===== src/rtl/imem_responder.sv =====
// imem_responder
//   Instruction-memory responder for a fetch stage. It accepts one byte
//   address at a time, waits WAIT cycles, then holds a registered response
//   until the fetch stage consumes it. A new request can be accepted on the
//   same edge that consumes a response, so there is no idle bubble. A
//   program-load write port fills the memory in any FSM state.
//
// Parameters
//   N      request address width in bits
//   DEPTH  memory size in 32-bit words
//   WAIT   wait-state cycles per access (0..15)
//
// Ports
//   clk        sole clock, rising edge
//   reset      asynchronous, active-low reset (memory contents are kept)
//   req_valid  fetch stage presents req_addr
//   req_addr   byte address of the requested instruction
//   req_ready  request accepted on this edge if req_valid is high
//   rsp_valid  rsp_instr / rsp_addr / rsp_err are valid
//   rsp_ready  fetch stage consumes the response
//   rsp_instr  instruction word (0 on error)
//   rsp_addr   address that produced this response
//   rsp_err    misaligned or out-of-range access
//   prog_we    program-load write enable
//   prog_addr  word index for program load
//   prog_data  word to write
module imem_responder #(
    parameter int N     = 64,
    parameter int DEPTH = 64,
    parameter int WAIT  = 2
) (
    input  logic                     clk,
    input  logic                     reset,
    input  logic                     req_valid,
    input  logic [N-1:0]             req_addr,
    output logic                     req_ready,
    output logic                     rsp_valid,
    input  logic                     rsp_ready,
    output logic [31:0]              rsp_instr,
    output logic [N-1:0]             rsp_addr,
    output logic                     rsp_err,
    input  logic                     prog_we,
    input  logic [$clog2(DEPTH)-1:0] prog_addr,
    input  logic [31:0]              prog_data
);

    localparam int AW = $clog2(DEPTH);

    typedef enum logic [1:0] {
        ST_IDLE,
        ST_WAIT,
        ST_RESP
    } state_t;

    state_t         state;
    logic [3:0]     cnt_p0;
    logic [N-1:0]   addr_p0;
    logic [31:0]    mem [DEPTH];

    // Misaligned byte address or word index beyond the memory.
    function automatic logic addr_err(input logic [N-1:0] a);
        return (a[1:0] != 2'b00) || ((a >> 2) >= N'(DEPTH));
    endfunction

    // Word index used for the memory read; only meaningful when addr_err is 0.
    function automatic logic [AW-1:0] word_idx(input logic [N-1:0] a);
        return a[AW+1:2];
    endfunction

    // Program load. No reset: contents survive a reset pulse.
    always_ff @(posedge clk) begin
        if (prog_we) begin
            mem[prog_addr] <= prog_data;
        end
    end

    // The response may be consumed and a new request accepted on one edge.
    assign req_ready = (state == ST_IDLE) || ((state == ST_RESP) && rsp_ready);

    // Request capture -> wait countdown -> registered response.
    // The memory read below samples mem before any write on the same edge,
    // so a program-load write to the word being fetched returns the old word.
    always_ff @(posedge clk or negedge reset) begin
        if (!reset) begin
            state     <= ST_IDLE;
            cnt_p0    <= 4'd0;
            addr_p0   <= '0;
            rsp_valid <= 1'b0;
            rsp_instr <= 32'h0;
            rsp_addr  <= '0;
            rsp_err   <= 1'b0;
        end else begin
            case (state)
                ST_IDLE: begin
                    if (req_valid) begin
                        addr_p0 <= req_addr;
                        cnt_p0  <= 4'(WAIT);
                        state   <= ST_WAIT;
                    end
                end
                ST_WAIT: begin
                    if (cnt_p0 == 4'd0) begin
                        state     <= ST_RESP;
                        rsp_valid <= 1'b1;
                        rsp_addr  <= addr_p0;
                        rsp_err   <= addr_err(addr_p0);
                        rsp_instr <= addr_err(addr_p0) ? 32'h0 : mem[word_idx(addr_p0)];
                    end else begin
                        cnt_p0 <= cnt_p0 - 4'd1;
                    end
                end
                ST_RESP: begin
                    if (rsp_ready) begin
                        rsp_valid <= 1'b0;
                        if (req_valid) begin
                            addr_p0 <= req_addr;
                            cnt_p0  <= 4'(WAIT);
                            state   <= ST_WAIT;
                        end else begin
                            state <= ST_IDLE;
                        end
                    end
                end
                default: begin
                    state <= ST_IDLE;
                end
            endcase
        end
    end

endmodule


===== config.mk =====
export PLATFORM = asap7
export DESIGN_NAME = imem_responder
export DESIGN_NICKNAME = d
export VERILOG_FILES = /design/src/rtl/imem_responder.sv
export SDC_FILE = /design/constraint.sdc
export NUM_CORES = 2
export LEC_CHECK = 0
export ABC_AREA = 1
export BUFFER_PORTS_ARGS = -buffer_cell BUFx2_ASAP7_75t_R
export CORE_MARGIN = 1
export CORE_UTILIZATION = 49
export CORNER = BC
export DETAILED_ROUTE_END_ITERATION = 8
export GPL_ROUTABILITY_DRIVEN = 0
export GPL_TIMING_DRIVEN = 0
export PLACE_DENSITY_LB_ADDON = 0.05
export SYNTH_ARGS = -nofsm -noshare
export SYNTH_HDL_FRONTEND = slang
export SYNTH_SLANG_ARGS = --single-unit
export TNS_END_PERCENT = 50

===== constraint.sdc =====
# times in ps, capacitances in fF
create_clock -name clk -period 530 [get_ports clk]
set_input_delay 0 -clock clk [delete_from_list [all_inputs] [get_ports clk]]
set_output_delay 0 -clock clk [all_outputs]
set_load 10 [all_outputs]

==> summary.md <==
Clocking
- 0 — post-CTS setup repair buffer count
- 112 ps — clock insertion delay at the later pin of the skew report
- 121 — number of CTS-inserted buffers
- BUFx16f_ASAP7_75t_R — root buffer cell
- 2216 — TritonCTS sink count
- 0 — cells resized by post-CTS repair
- 900 — cts-stage hold buffer count
- 3 — H-tree level count
- built — TritonCTS clock tree
- 19 ps — clock input transition at the sequential cells of the worst setup and hold paths
- 4 — number of buffers on the longest clock path

Logic synthesis
- DFFHQNx1_ASAP7_75t_R — most used flip-flop cell after synthesis
- 2216 — synthesized flop and latch total
- DFFHQNx1_ASAP7_75t_R — cell type with the highest aggregate area in the netlist
- 38.14% — area share of the largest cell type after synthesis
- 1566 um^2 — cell area after technology mapping
- DFFHQNx1_ASAP7_75t_R — count leader, synth
- DFFHQNx1_ASAP7_75t_R, NAND2x1_ASAP7_75t_R, AO21x1_ASAP7_75t_R — biggest area contributors in the synthesized netlist
- 34 — library cells used by synthesis
- 7.581% — Synth async-reset ratio
- 1 — yosys warns
- 12280 — post-synthesis instance total
- DFFHQNx1_ASAP7_75t_R, NAND2x1_ASAP7_75t_R, AO21x1_ASAP7_75t_R — Synth top cells by count
- 42.21% — sequential element share of the synthesized area
- 0.1275 um^2 — syn_area_per_cell

Timing
- 14.11 ps — worst-case clock skew
- 0 — number of setup violations in the final report
- 201.6 ps — pin slew with the least headroom to its limit
- 8.501 ps — worst hold slack after final layout
- 2464 MHz — Fmax
- 76.57% — fraction of the cycle the final worst path needs
- no — setup repair after global routing missed its margin
- 37.00% — Max-slew headroom
- 0 — count of final max-slew check failures
- 405.8 ps — minimum clock period
- 0 ps — sum of negative setup slack
- 0 — final-report hold violation count

Setup path
- DFFASRHQNx1_ASAP7_75t_R — CP max stage cell
- buffers and inverters — delay-heaviest family, CP
- register — startpoint kind of the worst setup timing path
- 10 — peak fanout along the critical path
- 493 ps — arrival time of data at the critical path endpoint
- reg2reg — Setup Crit Path Kind
- BUFx6f > BUFx6f > BUFx3 > BUFx2 > AO21x1 > AOI21x1 > OAI21x1 > AOI21x1 > NOR2x1 > OAI21x1 — crit path cell chain
- 4 — Buf+Inv Stages, Crit Path
- 617 ps — data required time at the worst endpoint
- 64 ps — maximum cell stage delay along the critical path
- register — capturing element type of the critical path
- 124 ps — reg-to-reg setup timing slack

Finish
- 1739 um^2 — final cell area excluding filler cells
- 30.77% — fraction of layout instances using a drive strength above 1
- 0 — number of diodes
- 54.55% — utilization after layout
- 11.05% — Area growth syn-to-layout
- 13780 — NumNets Final

Pwr
- 13560 uV — maximum VDD drop
- 17330 nW/um^2 — pwr/cell area
- 28.5% — sequential fraction of design power
- 0.03014 W — Pwr Total
- 0.01656 W — Int Power
- 51.3% — Logic pwr share
- 0.01358 W — Net Switching
- 1064 nW — cell leakage power
- 20.2% — part of the power in the clock network
- 45.07% — fraction of power spent switching nets

Routing
- 86860 um — routed wire length
- 0 — DRC Markers
- 3616 — initial DRC count
- 0 — Post-DRT Antenna Nets
- 9.979 — vias per std cell
- 8 — number of iterations in the first detailed-routing pass
- 143700 — vias after detailed routing
- 6.034 um — wire length per cell after detailed routing

Placed design
- 59810 um — Final HPWL DP
- 194 — number of buffers inserted by port buffering
- 1607 um^2 — post-detailed-placement cell area

Global routing
- 106200 um — global-route wire length before repair
- 108300 — vias in the first global route
- 0 — grt total ovfl
- 68 — largest net degree at the start of global routing
- 29.10% — Total GRT Usage

Die
- 209 — num rows
- 58.53 um — die boundary width
- 3426 um^2 — die footprint
- 58.53 um — chip height
- 206 — count of boundary I/O pins
- 3187 um^2 — CORE AREA
- 49.12% — effective utilization at floorplan

Run
- 0 — max-capacitance violation count

Min path
- in2reg — worst hold path class

Outcome
- finished, final reports clean — outcome

[registers in the layout, indices dropped and copies added (netlist names)]
register	cells
mem	2048
addr_p0	64
rsp_addr	64
rsp_instr	32
cnt_p0	4
state	2
rsp_err	1
rsp_valid	1
[worst min-delay path: stages]
cell                delay, ps
BUFx2_ASAP7_75t_R          10
BUFx2_ASAP7_75t_R          12
BUFx2_ASAP7_75t_R          12
BUFx2_ASAP7_75t_R          21
INVx1_ASAP7_75t_R          33
NOR2x1_ASAP7_75t_R         15
AO21x1_ASAP7_75t_R         13
[area by class of cell]
class | instances | area, um^2
Multi-Input combinational cell | 8155 | 781.2
Clock inverter | 46 | 4.636
Buffer | 1097 | 87.93
Fill cell | 16520 | 1449
Sequential cell | 2216 | 660.9
Tie cell | 168 | 7.348
Inverter | 814 | 35.69
Clock buffer | 174 | 62.02
Tap cell | 629 | 18.34
Timing Repair Buffer | 1097 | 80.74
[worst paths after layout]
path	cells past startpoint	from	to
setup / recovery	10	addr_p0[2]	rsp_instr[13]
hold / removal	7	prog_data[7]	mem[45][7]
setup reg to reg	10	addr_p0[2]	rsp_instr[13]
hold reg to reg	1	rsp_err	rsp_err
max in group asynchronous	14	reset	rsp_instr[0]
min in group asynchronous	12	reset	state[1]
[layout by cell type, fill, tap and decap left out, types with 4 or more instances in the layout]
cell type	n
DFFASRHQNx1_ASAP7_75t_R	168
INVx5_ASAP7_75t_R	10
BUFx2_ASAP7_75t_R	1913
DFFHQNx1_ASAP7_75t_R	2048
AND2x2_ASAP7_75t_R	250
AO21x1_ASAP7_75t_R	1814
BUFx16f_ASAP7_75t_R	12
NAND2x2_ASAP7_75t_R	52
NOR3x1_ASAP7_75t_R	13
INVx4_ASAP7_75t_R	4
BUFx12_ASAP7_75t_R	10
OAI21x1_ASAP7_75t_R	542
INVx2_ASAP7_75t_R	5
BUFx24_ASAP7_75t_R	123
INVx1_ASAP7_75t_R	809
BUFx5_ASAP7_75t_R	16
BUFx3_ASAP7_75t_R	209
AOI21x1_ASAP7_75t_R	640
BUFx4_ASAP7_75t_R	20
AOI211x1_ASAP7_75t_R	73
AND4x1_ASAP7_75t_R	23
NOR2x1_ASAP7_75t_R	1267
OR2x2_ASAP7_75t_R	9
OA21x2_ASAP7_75t_R	1504
INVx3_ASAP7_75t_R	27
BUFx6f_ASAP7_75t_R	29
NAND2x1_ASAP7_75t_R	1859
AND3x1_ASAP7_75t_R	95
BUFx12f_ASAP7_75t_R	4
BUFx4f_ASAP7_75t_R	31
TIEHIx1_ASAP7_75t_R	168
[power groups by stage]
| stage | clock network [W] | logic [W] | registers, W |
|---|---|---|---|
| final | 0.00610 | 0.0155 | 0.00858 |
| after global routing | 0.00615 | 0.0151 | 0.00861 |
| after CTS | 0.00598 | 0.0145 | 0.00857 |
| after detailed placement | 0 | 0.0142 | 0.00876 |
| after global placement | 0 | 0.0141 | 0.00876 |
| after floorplan | 0 | 0.00975 | 0.00867 |
[metrics by stage]
step                cells  setup slack (ps)
global route        14400             135.1
global placement    13270             161.6
CTS                 14400             149.5
floorplan           12450             317.1
finish              14400             124.2
detailed placement  13280             160.7
[cell families after synthesis]
group | count (synthesis) | share of synthesized area (%)
AND/OR/NAND/NOR | 3572 | 20.24
flip-flops | 2216 | 42.21
buffers and inverters | 1911 | 7.895
AO/OA/AOI/OAI | 4583 | 29.65
other | 1 | 0.002794
[metal layers]
layer  vias up  share of wire (%)  track usage, %  wire length [um]
M7           -              0.068         0.05296                59
M1       42470                  -               -                 -
M2       77640                 27           53.68             23090
M6          44                1.1           1.144               950
M4        3992                 23           25.31             19700
M3       18800                 40           50.56             35060
M5         712                9.2           15.65              8006
(Power assumes the default switching activity.)
